**config.mk**
```make
export PLATFORM = asap7
export DESIGN_NAME = controle_multiciclo_flat
export DESIGN_NICKNAME = d
export VERILOG_FILES = /design/src/rtl/controle_multiciclo_if.sv /design/src/rtl/controle_multiciclo.sv /design/src/flat_wrapper.sv
export SDC_FILE = /design/constraint.sdc
export NUM_CORES = 1
export LEC_CHECK = 0
export ABC_CLOCK_PERIOD_IN_PS = 173
export BUFFER_PORTS_ARGS = -buffer_cell BUFx2_ASAP7_75t_R
export CAP_MARGIN = 10
export CORE_MARGIN = 1
export CORE_UTILIZATION = 46
export CORNER = BC
export DETAILED_ROUTE_END_ITERATION = 10
export PLACE_DENSITY = 0.79
export SLEW_MARGIN = 20
export SYNTH_ARGS = -nofsm -noshare
export SYNTH_HDL_FRONTEND = slang
export SYNTH_SLANG_ARGS = --single-unit
```
**constraint.sdc**
```tcl
# times in ps, capacitances in fF
create_clock -name clock -period 173 [get_ports clock]
set_input_delay 34.6 -clock clock [delete_from_list [all_inputs] [get_ports clock]]
set_output_delay 34.6 -clock clock [all_outputs]
set_load 2 [all_outputs]
```
**src/rtl/controle_multiciclo_if.sv**
```systemverilog
// Control bus between the multicycle MIPS main control FSM and its datapath.
// master: the control FSM (drives enables/selects, reads Opcode/Funct/Zero).
// slave : the datapath side (drives Opcode/Funct/Zero, reads the controls).
interface controle_multiciclo_if;
  logic [5:0] Opcode;
  logic [5:0] Funct;
  logic       Zero;
  logic [3:0] ALUControle;
  logic       ALUSrcA;
  logic [1:0] ALUSrcB;
  logic       IorD;
  logic       MemRead;
  logic       MemWrite;
  logic       IRWrite;
  logic       RegDst;
  logic       MemtoReg;
  logic       RegWrite;
  logic       PCWrite;
  logic [1:0] PCSource;
  logic       Invalida;
  logic [3:0] Estado;

  modport master (
    input  Opcode, Funct, Zero,
    output ALUControle, ALUSrcA, ALUSrcB, IorD, MemRead, MemWrite, IRWrite,
           RegDst, MemtoReg, RegWrite, PCWrite, PCSource, Invalida, Estado
  );

  modport slave (
    output Opcode, Funct, Zero,
    input  ALUControle, ALUSrcA, ALUSrcB, IorD, MemRead, MemWrite, IRWrite,
           RegDst, MemtoReg, RegWrite, PCWrite, PCSource, Invalida, Estado
  );
endinterface

```
**src/rtl/controle_multiciclo.sv**
```systemverilog
// Multicycle MIPS main control FSM.
// Drives the ALU operation code and every datapath enable/select from the
// instruction Opcode/Funct fields and the ALU Zero flag. Outputs are decoded
// from the registered state (Moore), except PCWrite in BRANCH, which follows
// Zero, and Invalida/ALUControle in DECODE/EXECUTE, which follow the fields.
// Supported: lw, sw, beq, j, addi, R-type add/sub/and/or/nor/slt.
// Optional feature: define CONTROLE_BNE_EN to also accept bne (opcode 0x05).
// MEM_WAIT (0..15) adds that many extra cycles in MEMREAD/MEMWRITE.
module controle_multiciclo #(
  parameter int unsigned MEM_WAIT = 0
) (
  input  logic                    clock,
  input  logic                    reset,
  controle_multiciclo_if.master   bus
);

  // State codes (also exported on Estado for debug)
  localparam logic [3:0] S_INICIO   = 4'd0;
  localparam logic [3:0] S_FETCH    = 4'd1;
  localparam logic [3:0] S_DECODE   = 4'd2;
  localparam logic [3:0] S_MEMADR   = 4'd3;
  localparam logic [3:0] S_MEMREAD  = 4'd4;
  localparam logic [3:0] S_MEMWB    = 4'd5;
  localparam logic [3:0] S_MEMWRITE = 4'd6;
  localparam logic [3:0] S_EXECUTE  = 4'd7;
  localparam logic [3:0] S_RTYPEWB  = 4'd8;
  localparam logic [3:0] S_BRANCH   = 4'd9;
  localparam logic [3:0] S_JUMP     = 4'd10;
  localparam logic [3:0] S_ADDIEX   = 4'd11;
  localparam logic [3:0] S_ADDIWB   = 4'd12;

  // Opcodes
  localparam logic [5:0] OP_RTYPE = 6'h00;
  localparam logic [5:0] OP_J     = 6'h02;
  localparam logic [5:0] OP_BEQ   = 6'h04;
  localparam logic [5:0] OP_BNE   = 6'h05;
  localparam logic [5:0] OP_ADDI  = 6'h08;
  localparam logic [5:0] OP_LW    = 6'h23;
  localparam logic [5:0] OP_SW    = 6'h2B;

  // R-type function codes
  localparam logic [5:0] FN_ADD = 6'h20;
  localparam logic [5:0] FN_SUB = 6'h22;
  localparam logic [5:0] FN_AND = 6'h24;
  localparam logic [5:0] FN_OR  = 6'h25;
  localparam logic [5:0] FN_NOR = 6'h27;
  localparam logic [5:0] FN_SLT = 6'h2A;

  // ALU operation codes
  localparam logic [3:0] ALU_AND = 4'd0;
  localparam logic [3:0] ALU_OR  = 4'd1;
  localparam logic [3:0] ALU_ADD = 4'd2;
  localparam logic [3:0] ALU_SUB = 4'd6;
  localparam logic [3:0] ALU_SLT = 4'd7;
  localparam logic [3:0] ALU_NOR = 4'd12;

  // ALUSrcB / PCSource selects
  localparam logic [1:0] SRCB_REG   = 2'd0;
  localparam logic [1:0] SRCB_FOUR  = 2'd1;
  localparam logic [1:0] SRCB_IMM   = 2'd2;
  localparam logic [1:0] SRCB_IMMSH = 2'd3;
  localparam logic [1:0] PCS_ALU    = 2'd0;
  localparam logic [1:0] PCS_ALUOUT = 2'd1;
  localparam logic [1:0] PCS_JUMP   = 2'd2;

  // Last value of the wait counter before leaving a memory state; the
  // counter is 4 bits wide, so MEM_WAIT above 15 wraps.
  localparam logic [3:0] WAIT_LAST = 4'(MEM_WAIT);

  logic [3:0] state;
  logic [3:0] next_state;
  logic [3:0] wait_cnt;
  logic       wait_done;
  logic       opcode_ok;
  logic       funct_ok;
  logic [3:0] funct_alu;
  logic       mem_state;

  assign mem_state = (state == S_MEMREAD) || (state == S_MEMWRITE);
  assign wait_done = (wait_cnt == WAIT_LAST);

  // Opcode legality check used to flag unsupported instructions in DECODE
  always_comb begin
    // NOTE: every signal written here gets a default first, so no path
    // through the case leaves it unassigned and no latch is inferred.
    opcode_ok = 1'b0;
    case (bus.Opcode)
      OP_RTYPE, OP_J, OP_BEQ, OP_ADDI, OP_LW, OP_SW: opcode_ok = 1'b1;
`ifdef CONTROLE_BNE_EN
      OP_BNE: opcode_ok = 1'b1;
`endif
      default: opcode_ok = 1'b0;
    endcase
  end

  // R-type Funct to ALU operation; unknown Funct yields AND and a fault
  always_comb begin
    funct_ok  = 1'b1;
    funct_alu = ALU_AND;
    case (bus.Funct)
      FN_ADD:  funct_alu = ALU_ADD;
      FN_SUB:  funct_alu = ALU_SUB;
      FN_AND:  funct_alu = ALU_AND;
      FN_OR:   funct_alu = ALU_OR;
      FN_NOR:  funct_alu = ALU_NOR;
      FN_SLT:  funct_alu = ALU_SLT;
      default: funct_ok  = 1'b0;
    endcase
  end

  // Next-state selection
  always_comb begin
    next_state = S_FETCH;
    case (state)
      S_INICIO: next_state = S_FETCH;
      S_FETCH:  next_state = S_DECODE;
      S_DECODE: begin
        case (bus.Opcode)
          OP_LW, OP_SW: next_state = S_MEMADR;
          OP_RTYPE:     next_state = S_EXECUTE;
          OP_BEQ:       next_state = S_BRANCH;
`ifdef CONTROLE_BNE_EN
          OP_BNE:       next_state = S_BRANCH;
`endif
          OP_J:         next_state = S_JUMP;
          OP_ADDI:      next_state = S_ADDIEX;
          default:      next_state = S_FETCH;
        endcase
      end
      S_MEMADR: begin
        case (bus.Opcode)
          OP_LW:   next_state = S_MEMREAD;
          OP_SW:   next_state = S_MEMWRITE;
          default: next_state = S_FETCH;
        endcase
      end
      S_MEMREAD:  next_state = wait_done ? S_MEMWB : S_MEMREAD;
      S_MEMWB:    next_state = S_FETCH;
      S_MEMWRITE: next_state = wait_done ? S_FETCH : S_MEMWRITE;
      S_EXECUTE:  next_state = funct_ok ? S_RTYPEWB : S_FETCH;
      S_RTYPEWB:  next_state = S_FETCH;
      S_BRANCH:   next_state = S_FETCH;
      S_JUMP:     next_state = S_FETCH;
      S_ADDIEX:   next_state = S_ADDIWB;
      S_ADDIWB:   next_state = S_FETCH;
      default:    next_state = S_FETCH;
    endcase
  end

  // State register; reset parks the FSM in INICIO with all outputs low
  always_ff @(posedge clock or negedge reset) begin
    // NOTE: non-blocking assignments keep every register updating from
    // pre-edge values, so ordering between always_ff blocks cannot matter.
    if (!reset) begin
      state <= S_INICIO;
    end else begin
      state <= next_state;
    end
  end

  // Memory wait counter: zero on entry, counts while held, cleared on exit
  always_ff @(posedge clock or negedge reset) begin
    if (!reset) begin
      wait_cnt <= 4'd0;
    end else if (mem_state && !wait_done) begin
      wait_cnt <= wait_cnt + 4'd1;
    end else begin
      wait_cnt <= 4'd0;
    end
  end

  // Datapath controls decoded from the current state
  always_comb begin
    bus.ALUControle = ALU_AND;
    bus.ALUSrcA     = 1'b0;
    bus.ALUSrcB     = SRCB_REG;
    bus.IorD        = 1'b0;
    bus.MemRead     = 1'b0;
    bus.MemWrite    = 1'b0;
    bus.IRWrite     = 1'b0;
    bus.RegDst      = 1'b0;
    bus.MemtoReg    = 1'b0;
    bus.RegWrite    = 1'b0;
    bus.PCWrite     = 1'b0;
    bus.PCSource    = PCS_ALU;
    bus.Invalida    = 1'b0;
    case (state)
      S_FETCH: begin
        bus.MemRead     = 1'b1;
        bus.IRWrite     = 1'b1;
        bus.ALUSrcB     = SRCB_FOUR;
        bus.ALUControle = ALU_ADD;
        bus.PCWrite     = 1'b1;
        bus.PCSource    = PCS_ALU;
      end
      S_DECODE: begin
        // Branch target is precomputed here while the opcode is decoded
        bus.ALUSrcB     = SRCB_IMMSH;
        bus.ALUControle = ALU_ADD;
        bus.Invalida    = !opcode_ok;
      end
      S_MEMADR: begin
        bus.ALUSrcA     = 1'b1;
        bus.ALUSrcB     = SRCB_IMM;
        bus.ALUControle = ALU_ADD;
      end
      S_MEMREAD: begin
        bus.MemRead = 1'b1;
        bus.IorD    = 1'b1;
      end
      S_MEMWB: begin
        bus.RegWrite = 1'b1;
        bus.MemtoReg = 1'b1;
        bus.RegDst   = 1'b0;
      end
      S_MEMWRITE: begin
        bus.MemWrite = 1'b1;
        bus.IorD     = 1'b1;
      end
      S_EXECUTE: begin
        bus.ALUSrcA     = 1'b1;
        bus.ALUSrcB     = SRCB_REG;
        bus.ALUControle = funct_alu;
        bus.Invalida    = !funct_ok;
      end
      S_RTYPEWB: begin
        bus.RegWrite = 1'b1;
        bus.RegDst   = 1'b1;
      end
      S_BRANCH: begin
        bus.ALUSrcA     = 1'b1;
        bus.ALUSrcB     = SRCB_REG;
        bus.ALUControle = ALU_SUB;
        bus.PCSource    = PCS_ALUOUT;
`ifdef CONTROLE_BNE_EN
        // Opcode is held through BRANCH, so it selects the taken condition
        bus.PCWrite     = (bus.Opcode == OP_BNE) ? !bus.Zero : bus.Zero;
`else
        bus.PCWrite     = bus.Zero;
`endif
      end
      S_JUMP: begin
        bus.PCWrite  = 1'b1;
        bus.PCSource = PCS_JUMP;
      end
      S_ADDIEX: begin
        bus.ALUSrcA     = 1'b1;
        bus.ALUSrcB     = SRCB_IMM;
        bus.ALUControle = ALU_ADD;
      end
      S_ADDIWB: begin
        bus.RegWrite = 1'b1;
        bus.RegDst   = 1'b0;
      end
      default: begin
        // INICIO and unused codes 13..15 keep every output at zero
      end
    endcase
  end

  assign bus.Estado = state;

endmodule

```
**src/flat_wrapper.sv**
```systemverilog
// flat-port wrapper written by rule: the top's interface ports become plain ports
module controle_multiciclo_flat 
#(
  parameter int unsigned MEM_WAIT = 0
)
  (clock, reset, bus_Opcode, bus_Funct, bus_Zero, bus_ALUControle, bus_ALUSrcA, bus_ALUSrcB, bus_IorD, bus_MemRead, bus_MemWrite, bus_IRWrite, bus_RegDst, bus_MemtoReg, bus_RegWrite, bus_PCWrite, bus_PCSource, bus_Invalida, bus_Estado);
  controle_multiciclo_if bus_i ();
  input  logic clock;
  input  logic reset;
  input wire logic [$bits(bus_i.Opcode)-1:0] bus_Opcode;
  input wire logic [$bits(bus_i.Funct)-1:0] bus_Funct;
  input wire logic [$bits(bus_i.Zero)-1:0] bus_Zero;
  output wire logic [$bits(bus_i.ALUControle)-1:0] bus_ALUControle;
  output wire logic [$bits(bus_i.ALUSrcA)-1:0] bus_ALUSrcA;
  output wire logic [$bits(bus_i.ALUSrcB)-1:0] bus_ALUSrcB;
  output wire logic [$bits(bus_i.IorD)-1:0] bus_IorD;
  output wire logic [$bits(bus_i.MemRead)-1:0] bus_MemRead;
  output wire logic [$bits(bus_i.MemWrite)-1:0] bus_MemWrite;
  output wire logic [$bits(bus_i.IRWrite)-1:0] bus_IRWrite;
  output wire logic [$bits(bus_i.RegDst)-1:0] bus_RegDst;
  output wire logic [$bits(bus_i.MemtoReg)-1:0] bus_MemtoReg;
  output wire logic [$bits(bus_i.RegWrite)-1:0] bus_RegWrite;
  output wire logic [$bits(bus_i.PCWrite)-1:0] bus_PCWrite;
  output wire logic [$bits(bus_i.PCSource)-1:0] bus_PCSource;
  output wire logic [$bits(bus_i.Invalida)-1:0] bus_Invalida;
  output wire logic [$bits(bus_i.Estado)-1:0] bus_Estado;
  assign bus_i.Opcode = bus_Opcode;
  assign bus_i.Funct = bus_Funct;
  assign bus_i.Zero = bus_Zero;
  assign bus_ALUControle = bus_i.ALUControle;
  assign bus_ALUSrcA = bus_i.ALUSrcA;
  assign bus_ALUSrcB = bus_i.ALUSrcB;
  assign bus_IorD = bus_i.IorD;
  assign bus_MemRead = bus_i.MemRead;
  assign bus_MemWrite = bus_i.MemWrite;
  assign bus_IRWrite = bus_i.IRWrite;
  assign bus_RegDst = bus_i.RegDst;
  assign bus_MemtoReg = bus_i.MemtoReg;
  assign bus_RegWrite = bus_i.RegWrite;
  assign bus_PCWrite = bus_i.PCWrite;
  assign bus_PCSource = bus_i.PCSource;
  assign bus_Invalida = bus_i.Invalida;
  assign bus_Estado = bus_i.Estado;
  controle_multiciclo #(.MEM_WAIT(MEM_WAIT)) u_core (.clock(clock), .reset(reset), .bus(bus_i));
endmodule
```
* After elaboration in Yosys (flattened, before gate mapping)
Index checks and enable logic that the tools add are counted.
Word-level totals: input port bits 15, register bits after elaboration 8, output and inout bits 22, logic and storage cells 66
Cells by class: eq/ne operators 23, muxes and demuxes 23, reductions and logical operators 17, add/sub/neg operators 1
Operators by type and width (count):
- $eq 6x6->1 const B | 8
- $pmux 4 s5 | 2
- $pmux 4 s7 | 1
- $eq 4x4->1 const B | 5
- $eq 4x3->1 const B | 4
- $pmux 4 s3 | 1
- $reduce_or 6->1 | 2
- $mux 1 | 11
- $reduce_or 2->1 | 5
- $eq 4x2->1 const B | 2
- $mux 4 | 2
- $reduce_or 4->1 | 2
- $eq 6x2->1 const B | 1
- $eq 6x3->1 const B | 1
- $eq 6x4->1 const B | 1
- $logic_not 6->1 | 1
- $pmux 2 s3 | 1
- $pmux 3 s2 | 1
- $add 4x1->4 const B | 1
- $eq 4x1->1 const B | 1
- $logic_not 4->1 | 1
- $pmux 1 s2 | 2
- $pmux 2 s2 | 1
- $logic_not 1->1 | 3
- other kinds (4) | 4

* Depth between registers and ports, before layout
Gate-level depths: netlist of run 1.
depth in word-level cells 5, mapped depth 5, depth with buffers taken out 4

* Least setup slack after synthesis of run 1
Ideal clock, no wire load.
path kind register -> output, start point register u_core.state[0] (netlist: u_core.bus.Estado[0]), end point output bus_ALUControle[2], required time 138.4 ps, path slack -1.8 ps, buffers on the path 1, cell stages (with the launch flop) 6, data arrival time 140.2 ps, path through DFFASRHQNx1 > BUFx6f > NOR2x1 > AND3x1 > AND2x2 > AO21x1
Between the ends: longest elaborated chain between the ends 3, elaborated cells on any way between the ends 8, classes of those cells eq/ne (6); mux (1); reduce/logical (1)
RTL lines:
- start: declaration | line controle_multiciclo.sv:70 | logic [3:0] state;
- start signal: assignment | line controle_multiciclo.sv:157 | state <= next_state;
- $eq 4x2->1 (tied with other cells) | line controle_multiciclo.sv:187 | case (state)
- $reduce_or 4->1 (no line)
- $pmux 4 s3 * | line controle_multiciclo.sv:187
- end: declaration | line flat_wrapper.sv:13 | output wire logic [$bits(bus_i.ALUControle)-1:0] bus_ALUControle;
Every way passes the cells marked *; elsewhere a longest branch is shown, timed or not.

* Worst setup path in the final report of run 1
Ends and elaborated chain as after synthesis.

==> results of run 1 <==
power breakdown:
part | switching, mW | internal (mW) | total, mW | leakage (nW)
logic | 0.209 | 0.306 | 0.515 | 15.0
registers | 0.0135 | 0.0614 | 0.0749 | 0.832
clock network | 0.0252 | 0.0233 | 0.0484 | 0.130
total | 0.248 | 0.391 | 0.639 | 16.0
metrics by stage:
step | instance area, µm² | cells | setup slack (ps) | setup TNS [ps]
after global routing | 21.83 | 228 | -37.23 | -486.2
after CTS | 19.87 | 214 | -27.43 | -324.4
after detailed placement | 18.27 | 203 | -7.560 | -26.31
after global placement | 18.27 | 203 | -5.469 | -18.39
final | 21.83 | 228 | -32.54 | -401.8
after floorplan | 14.04 | 124 | 1.327 | 0
cells by family after synthesis:
kind of cell	after synthesis
buf+inv	26
xor+xnor	4
flops	8
simple gates	48
fa+ha+maj	2
compound gates	28
other cells	1
layer usage:
metal,share of wire,up-vias,track usage
M6,0,0,0
M4,0.10,16,0.02681
M5,0.037,0,0.02587
M3,0.52,96,0.1559
M7,0,-,0
M2,0.33,750,0.1535
M1,-,549,-
cells in the mapped netlist:
cell type and number:
OR4x2 2, AO221x2 1, OA21x2 8, OA211x2 1, BUFx4f 3, INVx2 2
AO211x2 1, AND5x1 1, AOI221x1 1, OR3x4 1, XOR2x2 4, AND3x1 10
NOR2x1 5, OAI21x1 3, OR2x2 1, AO21x1 7, BUFx3 3, NAND2x1 3
AOI211x1 1, BUFx2 2, DFFASRHQNx1 8, TIEHIx1 1, AND3x2 1, BUFx6f 3
OR5x1 1, INVx3 1, AND2x4 1, OR3x1 2, AND4x2 1, MAJx2 2
AOI21x1 1, INVx1 12, AO32x1 4, OR4x1 2, AND2x2 11, AND4x1 6
repair_timing:
item | 4_1_cts | 5_1_grt
gates cloned | 0 | 1
gates resized for setup | 23 | 20
pin swaps | 6 | 3
setup buffers | 8 | 13
endpoints found under the setup margin | 18 | 18
final timing paths:
check,to,cells after the start,slack (ps)
min in group clock,u_core.bus.Estado[3],4,46
min,u_core.wait_cnt[2],1,2
max in group asynchronous,u_core.bus.Estado[1],1,159
max reg2reg,u_core.bus.Estado[0],6,2
min reg2reg,u_core.wait_cnt[2],2,53
max,bus_ALUControle[2],5,-33
area by class of cell:
type | instances | area (µm²)
clock buffers | 3 | 0.2187
fillers | 136 | 5.876
inverters | 15 | 0.7727
well taps | 38 | 1.108
repair buffers | 74 | 7.028
flip-flops and latches | 8 | 3.033
multi-input cells | 82 | 9.317
tie cells | 8 | 0.3499
flip-flops by register name (all words and copies together), names as in the netlist:
register and cells:
u_core.wait_cnt 4, u_core.bus.Estado 4
worst register-to-register path: stages (launching register included):
cell         delay (ps)
DFFASRHQNx1          54
BUFx3                27
AND3x4               22
BUFx6f               15
BUFx3                13
AOI221x1              9
AO221x2              19
==> impl_metrics.toml, run 1 <==
[outcome]
outcome = "complete, but fails checks"
violations = "setup timing"

[min_path]
min_path_type = "in2async"

[route]
ant_nets = 0
wl_m3_um = 199
vias = 1411
dr_wl_m4_um = 39
firstDrtPassIters = 3
wl_m2_um = 126
wl_um = 380
wire_per_inst_um = 1.667
drt_iter0_markers = 53
avgViaCountPerCell = 6.189
drc_errors = 0

[critical_path]
crit_path_cell_trace = "NOR2x1 -> AND3x4 -> AND2x4 -> AO21x1 -> BUFx3"
crit_path_start_kind = "register"
critPathTopFamily = "simple AND/OR/NAND/NOR gates"
crit_path_max_fanout = 5
cp-startpoint = "u_core.bus.Estado[0]"
required_ps = 138
crit_type = "reg2out"
end_kind = "output port"
r2r-start = "u_core.bus.Estado[0]"
cp_slowest_cell = "DFFASRHQNx1"
cp.arrival_ps = 171
critPathBufInv = 1
critical_path.max_stage_delay_ps = 54

[finish]
syn_to_final_growth_pct = 59.08
fin_nets = 207
drive_above_1_share = 0.6316
final_common_cell = "BUFx3"
antenna_cells = 0
final_core_util = 0.7879
final_cell_mix = "BUFx3 (39), BUFx2 (23), BUFx6f (14)"

[global_route]
grt_max_degree = 14
grt.overflow.total = 0
groute.usage.overall = 0.07454
grt_pass1_wl_um = 562
grt_pass1_vias = 1270

[yosys]
yosysTopAreaCell = "DFFASRHQNx1"
syn-instance-count = 117
synth-adder-area-share = 0.01913
yosysTopAreaCellShare = 0.2210
syn_avg_cell_area_um2 = 0.1173
seq_area_frac_synth = 0.2210
synth_comb_area_leader = "simple AND/OR/NAND/NOR gates"
yosysWarnings = 1
synth-simple-area-share = 0.3337
synth.area.top_cells = "DFFASRHQNx1 (22%), AND2x2 (7.0%), AND3x1 (6.4%)"
synthesis.area_um2 = 13.72
synth_cell_types = 36
synth_xor_area_frac = 0.04676
synth_compound_gate_area_share = 0.2370
synth-seq-cells = 8

[place]
dp_hpwl_um = 256.2
gp_congestion = 0.4991
io_buffers = 36

[sta]
fmax_mhz = 4865
rsz0062_at_grt = "yes"
slew_headroom = 0.8795
hold_ws_ps = 1.938
min_period_ps = 205.5
period_share = 1.188
worst_slew_pin_slew_ps = 38.57
hold_viol = 0
drv_slew = 0
clock_skew_ps = 2.080
setup_slack_ps = -32.54
setup_violations = 18

[power_and_ir_drop]
ir_worst_vdd_v = 0.01588
p_leak_nw = 16.01
p_per_area_mw_per_mm2 = 29260
finalPower_mw = 0.6386

[floorplan]
die_x_um = 7.461
die_y_um = 7.461
rows = 19
start_util = 0.4953
dieArea_um2 = 55.67
fp.coreArea_um2 = 27.70
ios = 37

[flow_run]
drv_cap = 0

[clock_tree]
cts_root_buf = "BUFx2"
clock_sinks = 8
cts_hold_buf = 0
clk_pin_slew_ps = 13
cts_buffer_depth = 2
cts_tree = "done"
clk_latency_ps = 29
cts_max_level = 1
cts_buffers = 3
Note: power is estimated with default switching activity, not from simulation.
==> inputs of run 2 (changes only) <==
- HOLD_SLACK_MARGIN: default -> 12.0
- SKIP_LAST_GASP: default -> 1
==> run 2 against run 1 <==
Compared with the run above: the run still ends with setup timing unresolved; count of clock-buffer cells in the layout is the same; combinational power shrank 4.1%; hold slack gained 13 ps; sequential cell count is the same; final cell count is the same; final area shrank 1.2%; critical endpoint is now bus_PCWrite; largest cell class unchanged.
==> impl_metrics.toml, run 2 (synthesized netlist as in run 1, its figures left out) <==
[outcome]
outcome = "complete, but fails checks"
violations = "setup timing"

[critical_path]
crit_path_cell_trace = "BUFx6f -> OA211x2 -> AO21x1 -> AND2x2 -> BUFx3"
cp_slowest_cell = "DFFASRHQNx1"
critical_path.max_stage_delay_ps = 50
crit_path_start_kind = "register"
crit_path_max_fanout = 6
required_ps = 138
crit_type = "reg2out"
end_kind = "output port"
critPathTopFamily = "flip-flops"
critPathBufInv = 2
cp.arrival_ps = 166

[route]
vias = 1398
firstDrtPassIters = 2
wire_per_inst_um = 1.579
wl_um = 360
avgViaCountPerCell = 6.132
drt_iter0_markers = 13
drc_errors = 0
ant_nets = 0

[floorplan]
rows = 19
die_x_um = 7.461
die_y_um = 7.461
start_util = 0.4953
ios = 37
dieArea_um2 = 55.67
fp.coreArea_um2 = 27.70

[sta]
min_period_ps = 201.1
hold_viol = 0
worst_slew_pin_slew_ps = 38.44
setup_slack_ps = -28.06
fmax_mhz = 4974
setup_violations = 18
clock_skew_ps = 1.355
slew_headroom = 0.8799
period_share = 1.162
tns_ps = -351.4
rsz0062_at_grt = "yes"
drv_slew = 0

[power_and_ir_drop]
p_sw_mw = 0.2381
finalPower_mw = 0.6153
power.share.sequential = 0.121
ir_worst_vdd_v = 0.01530
internal-power_mw = 0.3772
p_leak_nw = 15.69
power_switching_share = 0.3870
combPwrFrac = 0.802
p_per_area_mw_per_mm2 = 28530
p_clk_frac = 0.076

[clock_tree]
clk_latency_ps = 28
clk_pin_slew_ps = 11
cts_root_buf = "BUFx2"
cts_tree = "done"
cts_buffers = 3
cts_buffer_depth = 2
cts_max_level = 1
clock_sinks = 8

[flow_run]
drv_cap = 0

[min_path]
min_path_type = "in2async"

[global_route]
use_m2 = 0.1509
grt_pass1_vias = 1275
m3_usage = 0.1526
grt_pass1_wl_um = 555
grt.overflow.total = 0
grt_max_degree = 14
grt-busiest-layer = "M3"
grt_use_m4 = 0.02681
groute.usage.overall = 0.07328

[finish]
final_core_util = 0.7784
syn_to_final_growth_pct = 57.17
antenna_cells = 0
fin_cells = 228
final_common_cell = "BUFx3"
final_cell_mix = "BUFx3 (39), BUFx2 (26), BUFx6f (12)"
fin_nets = 207
drive_above_1_share = 0.6316

[place]
dp_hpwl_um = 256.2
dp_cells = 203
gp_congestion = 0.4991
io_buffers = 36
dp_slack_ps = -7.560
-- run 2: worst paths after layout --
kind	from	to	slack, ps	depth (start not counted)
worst max-delay path	u_core.bus.Estado[1]	bus_PCWrite	-28	5
worst min-delay path	reset	u_core.wait_cnt[2]	15	2
worst max register to register	u_core.bus.Estado[2]	u_core.bus.Estado[0]	4	7
worst min register to register	u_core.wait_cnt[2]	u_core.wait_cnt[2]	53	2
max in group asynchronous	reset	u_core.wait_cnt[3]	147	2
min in group clock	bus_Funct[4]	u_core.bus.Estado[3]	47	4
-- run 2: layer usage --
metal | wire length (µm) | share of wire | up-vias
M1 | - | - | 549
M4 | 40 | 0.11 | 16
M5 | 14 | 0.039 | 0
M7 | 0 | 0 | -
M2 | 123 | 0.34 | 724
M3 | 181 | 0.50 | 109
M6 | 0 | 0 | 0
-- run 2: final cells by class --
class	instances	area [µm²]
inverter	15	0.7582
timing repair buffer	74	6.838
multi-input combinational	82	9.258
tie	8	0.3499
fill	131	6.138
tap	38	1.108
sequential	8	3.033
clock buffer	3	0.2187
-- run 2: through the flow --
stage / hold WS (ps) / cell area, µm²
final: 14.71 / 21.56
after global routing: 13.84 / 21.56
after CTS: 14.17 / 19.81
after detailed placement: 39.78 / 18.27
after global placement: 39.81 / 18.27
after floorplan: 17.70 / 14.04
-- run 2: repair_timing --
item / in CTS / in global routing
hold buffers: 1 / 0
gates cloned: 0 / 2
setup buffers: 8 / 11
setup endpoints to repair: 18 / 18
gates resized for setup: 20 / 16
pin swaps: 4 / 4
hold endpoints to repair: 8 / 0
-- run 2: power groups by stage --
stage | combinational (mW) | sequential, mW | clock [mW]
final | 0.494 | 0.0747 | 0.0469
after global routing | 0.510 | 0.0753 | 0.0512
after CTS | 0.414 | 0.0730 | 0.0469
after detailed placement | 0.368 | 0.0729 | 0
after global placement | 0.364 | 0.0727 | 0
after floorplan | 0.260 | 0.0703 | 0
==> inputs of run 3 (changes only) <==
- BUFFER_PORTS_ARGS: -buffer_cell BUFx2_ASAP7_75t_R -> default
- CORE_UTILIZATION: 46 -> 50
- DONT_BUFFER_PORTS: default -> 1
- PLACE_DENSITY: 0.79 -> 0.72
==> run 3 against run 2 <==
Compared with the run above: the flow still finishes with violations (setup timing); first-iteration DRC count grew to 2.6 times the previous value; non-clock buffer count is 40 lower; clock power is 1% lower; count of clock-buffer cells in the layout stayed put; sequential power is 1% lower; sequential cell count stayed put; combinational power is 20% lower; die area is 5.9% lower; final cell count is 18% lower; total power is 17% lower; critical path depth is 1 lower; critical path type unchanged; critical endpoint is now bus_RegWrite; largest power group unchanged.
==> impl_metrics.toml, run 3 (synthesized netlist as in run 1, its figures left out) <==
[sta]
fmax_mhz = 5263
hold_viol = 0
period_share = 1.098
worst_slew_pin_slew_ps = 40.55
setup_violations = 16
clock_skew_ps = 1.437
min_period_ps = 190.0
slew_headroom = 0.8733
rsz0062_at_grt = "yes"
setup_slack_ps = -16.99
drv_slew = 0

[route]
wl_um = 320
wl_m2_um = 113
avgViaCountPerCell = 6.426
firstDrtPassIters = 2
ant_nets = 0
wl_m3_um = 148
drc_errors = 0
wire_per_inst_um = 1.702
drt_iter0_markers = 34
dr_wl_m4_um = 45
vias = 1208

[finish]
final.fill_count = 147
drive_above_1_share = 0.5467
final_area_um2 = 18.50
final_common_cell = "BUFx3"
final_cell_mix = "BUFx3 (21), INVx1 (10)"
antenna_cells = 0
multi_input_area_um2 = 9.608
syn_to_final_growth_pct = 34.85
fin_nets = 167
final-seq-area_um2 = 3.033

[place]
place_area_um2 = 15.24
dp_hpwl_um = 221.9
io_buffers = 0
gp_congestion = 0.5206

[global_route]
groute.usage.overall = 0.06984
grt.overflow.total = 0
grt_pass1_vias = 1123
grt_max_degree = 19
grt_pass1_wl_um = 467

[outcome]
outcome = "complete, but fails checks"
violations = "setup timing"

[critical_path]
cp_slowest_cell = "DFFASRHQNx1"
end_kind = "output port"
critical_path.max_stage_delay_ps = 53
crit_path_cell_trace = "BUFx3 -> AND2x4 -> AO21x1 -> AND2x2"
crit_type = "reg2out"
cp.arrival_ps = 155
required_ps = 138
crit_path_start_kind = "register"
crit_path_max_fanout = 7

[floorplan]
die_x_um = 7.238
fp.coreArea_um2 = 26.59
start_util = 0.5159
ios = 37
rows = 19
die_y_um = 7.238
dieArea_um2 = 52.39

[clock_tree]
cts_buffers = 3
cts_buffer_depth = 2
cts_max_level = 1
cts_tree = "done"
clock_sinks = 8
clk_latency_ps = 27
cts_root_buf = "BUFx2"
clk_pin_slew_ps = 11

[min_path]
min_path_type = "in2async"

[flow_run]
drv_cap = 0

[power_and_ir_drop]
p_leak_nw = 12.95
finalPower_mw = 0.5131
ir_worst_vdd_v = 0.01787
p_per_area_mw_per_mm2 = 27730
-- run 3: cell types whose count changed in the layout (fill, tap and decap cells not counted), sizes merged --
cell	before	now
BUF	77	37
-- run 3: path summary, 6_finish.rpt --
| kind | depth (start not counted) | start | slack [ps] | to |
|---|---|---|---|---|
| hold reg to reg | 2 | u_core.wait_cnt[2] | 54 | u_core.wait_cnt[2] |
| hold / removal | 2 | reset | 15 | u_core.bus.Estado[1] |
| setup reg to reg | 6 | u_core.bus.Estado[1] | 8 | u_core.bus.Estado[1] |
| max in group asynchronous | 2 | reset | 147 | u_core.bus.Estado[0] |
| setup / recovery | 4 | u_core.bus.Estado[0] | -17 | bus_RegWrite |
| min in group clock | 3 | bus_Opcode[1] | 28 | u_core.bus.Estado[2] |
-- run 3: layer usage --
| metal | track usage | part of all wire |
|---|---|---|
| M2 | 0.1486 | 0.35 |
| M3 | 0.1353 | 0.46 |
| M4 | 0.03006 | 0.14 |
| M5 | 0.02907 | 0.041 |
| M6 | 0 | 0 |
| M7 | 0 | 0 |
-- run 3: final cells by class --
cell class	instances	share of cell area
Tap cell	38	0.05989
Tie cell	8	0.01891
Clock buffer	3	0.01182
Multi-Input combinational cell	82	0.5193
Sequential cell	8	0.1639
Inverter	15	0.04177
Timing Repair Buffer	34	0.1844
-- run 3: timing repair --
item / in CTS / in global routing
gates cloned: 1 / 1
hold endpoints to repair: 8 / 0
hold buffers: 2 / 0
setup buffers: 10 / 8
gates resized for setup: 9 / 14
endpoints found under the setup margin: 15 / 18
pin swaps: 7 / 4
-- run 3: worst max-delay path, delay by kind of cell (launching register included) --
kind / cells / cell delay (ps)
AND/OR/NAND/NOR: 2 / 33
buffers and inverters: 1 / 26
flip-flops: 1 / 53
AO/OA/AOI/OAI: 1 / 16
-- run 3: power by group --
| group | internal [mW] | total [mW] | switching, mW | leakage, nW |
|---|---|---|---|---|
| combinational | 0.219 | 0.393 | 0.174 | 12.0 |
| clock | 0.0232 | 0.0464 | 0.0231 | 0.130 |
| sequential | 0.0614 | 0.0739 | 0.0125 | 0.832 |
-- run 3: stage by stage --
stage	cells	setup slack, ps	hold WS (ps)	utilization	setup TNS, ps
6_report	188	-16.99	15.29	0.6957	-171.3
5_1_grt	188	-21.33	16.45	0.6957	-240.2
4_1_cts	179	-15.19	14.88	0.6371	-177.5
3_5_place_dp	163	9.182	17.82	0.5729	0
3_3_place_gp	163	9.969	17.86	0.5729	0
2_1_floorplan	124	1.327	17.70	-	0
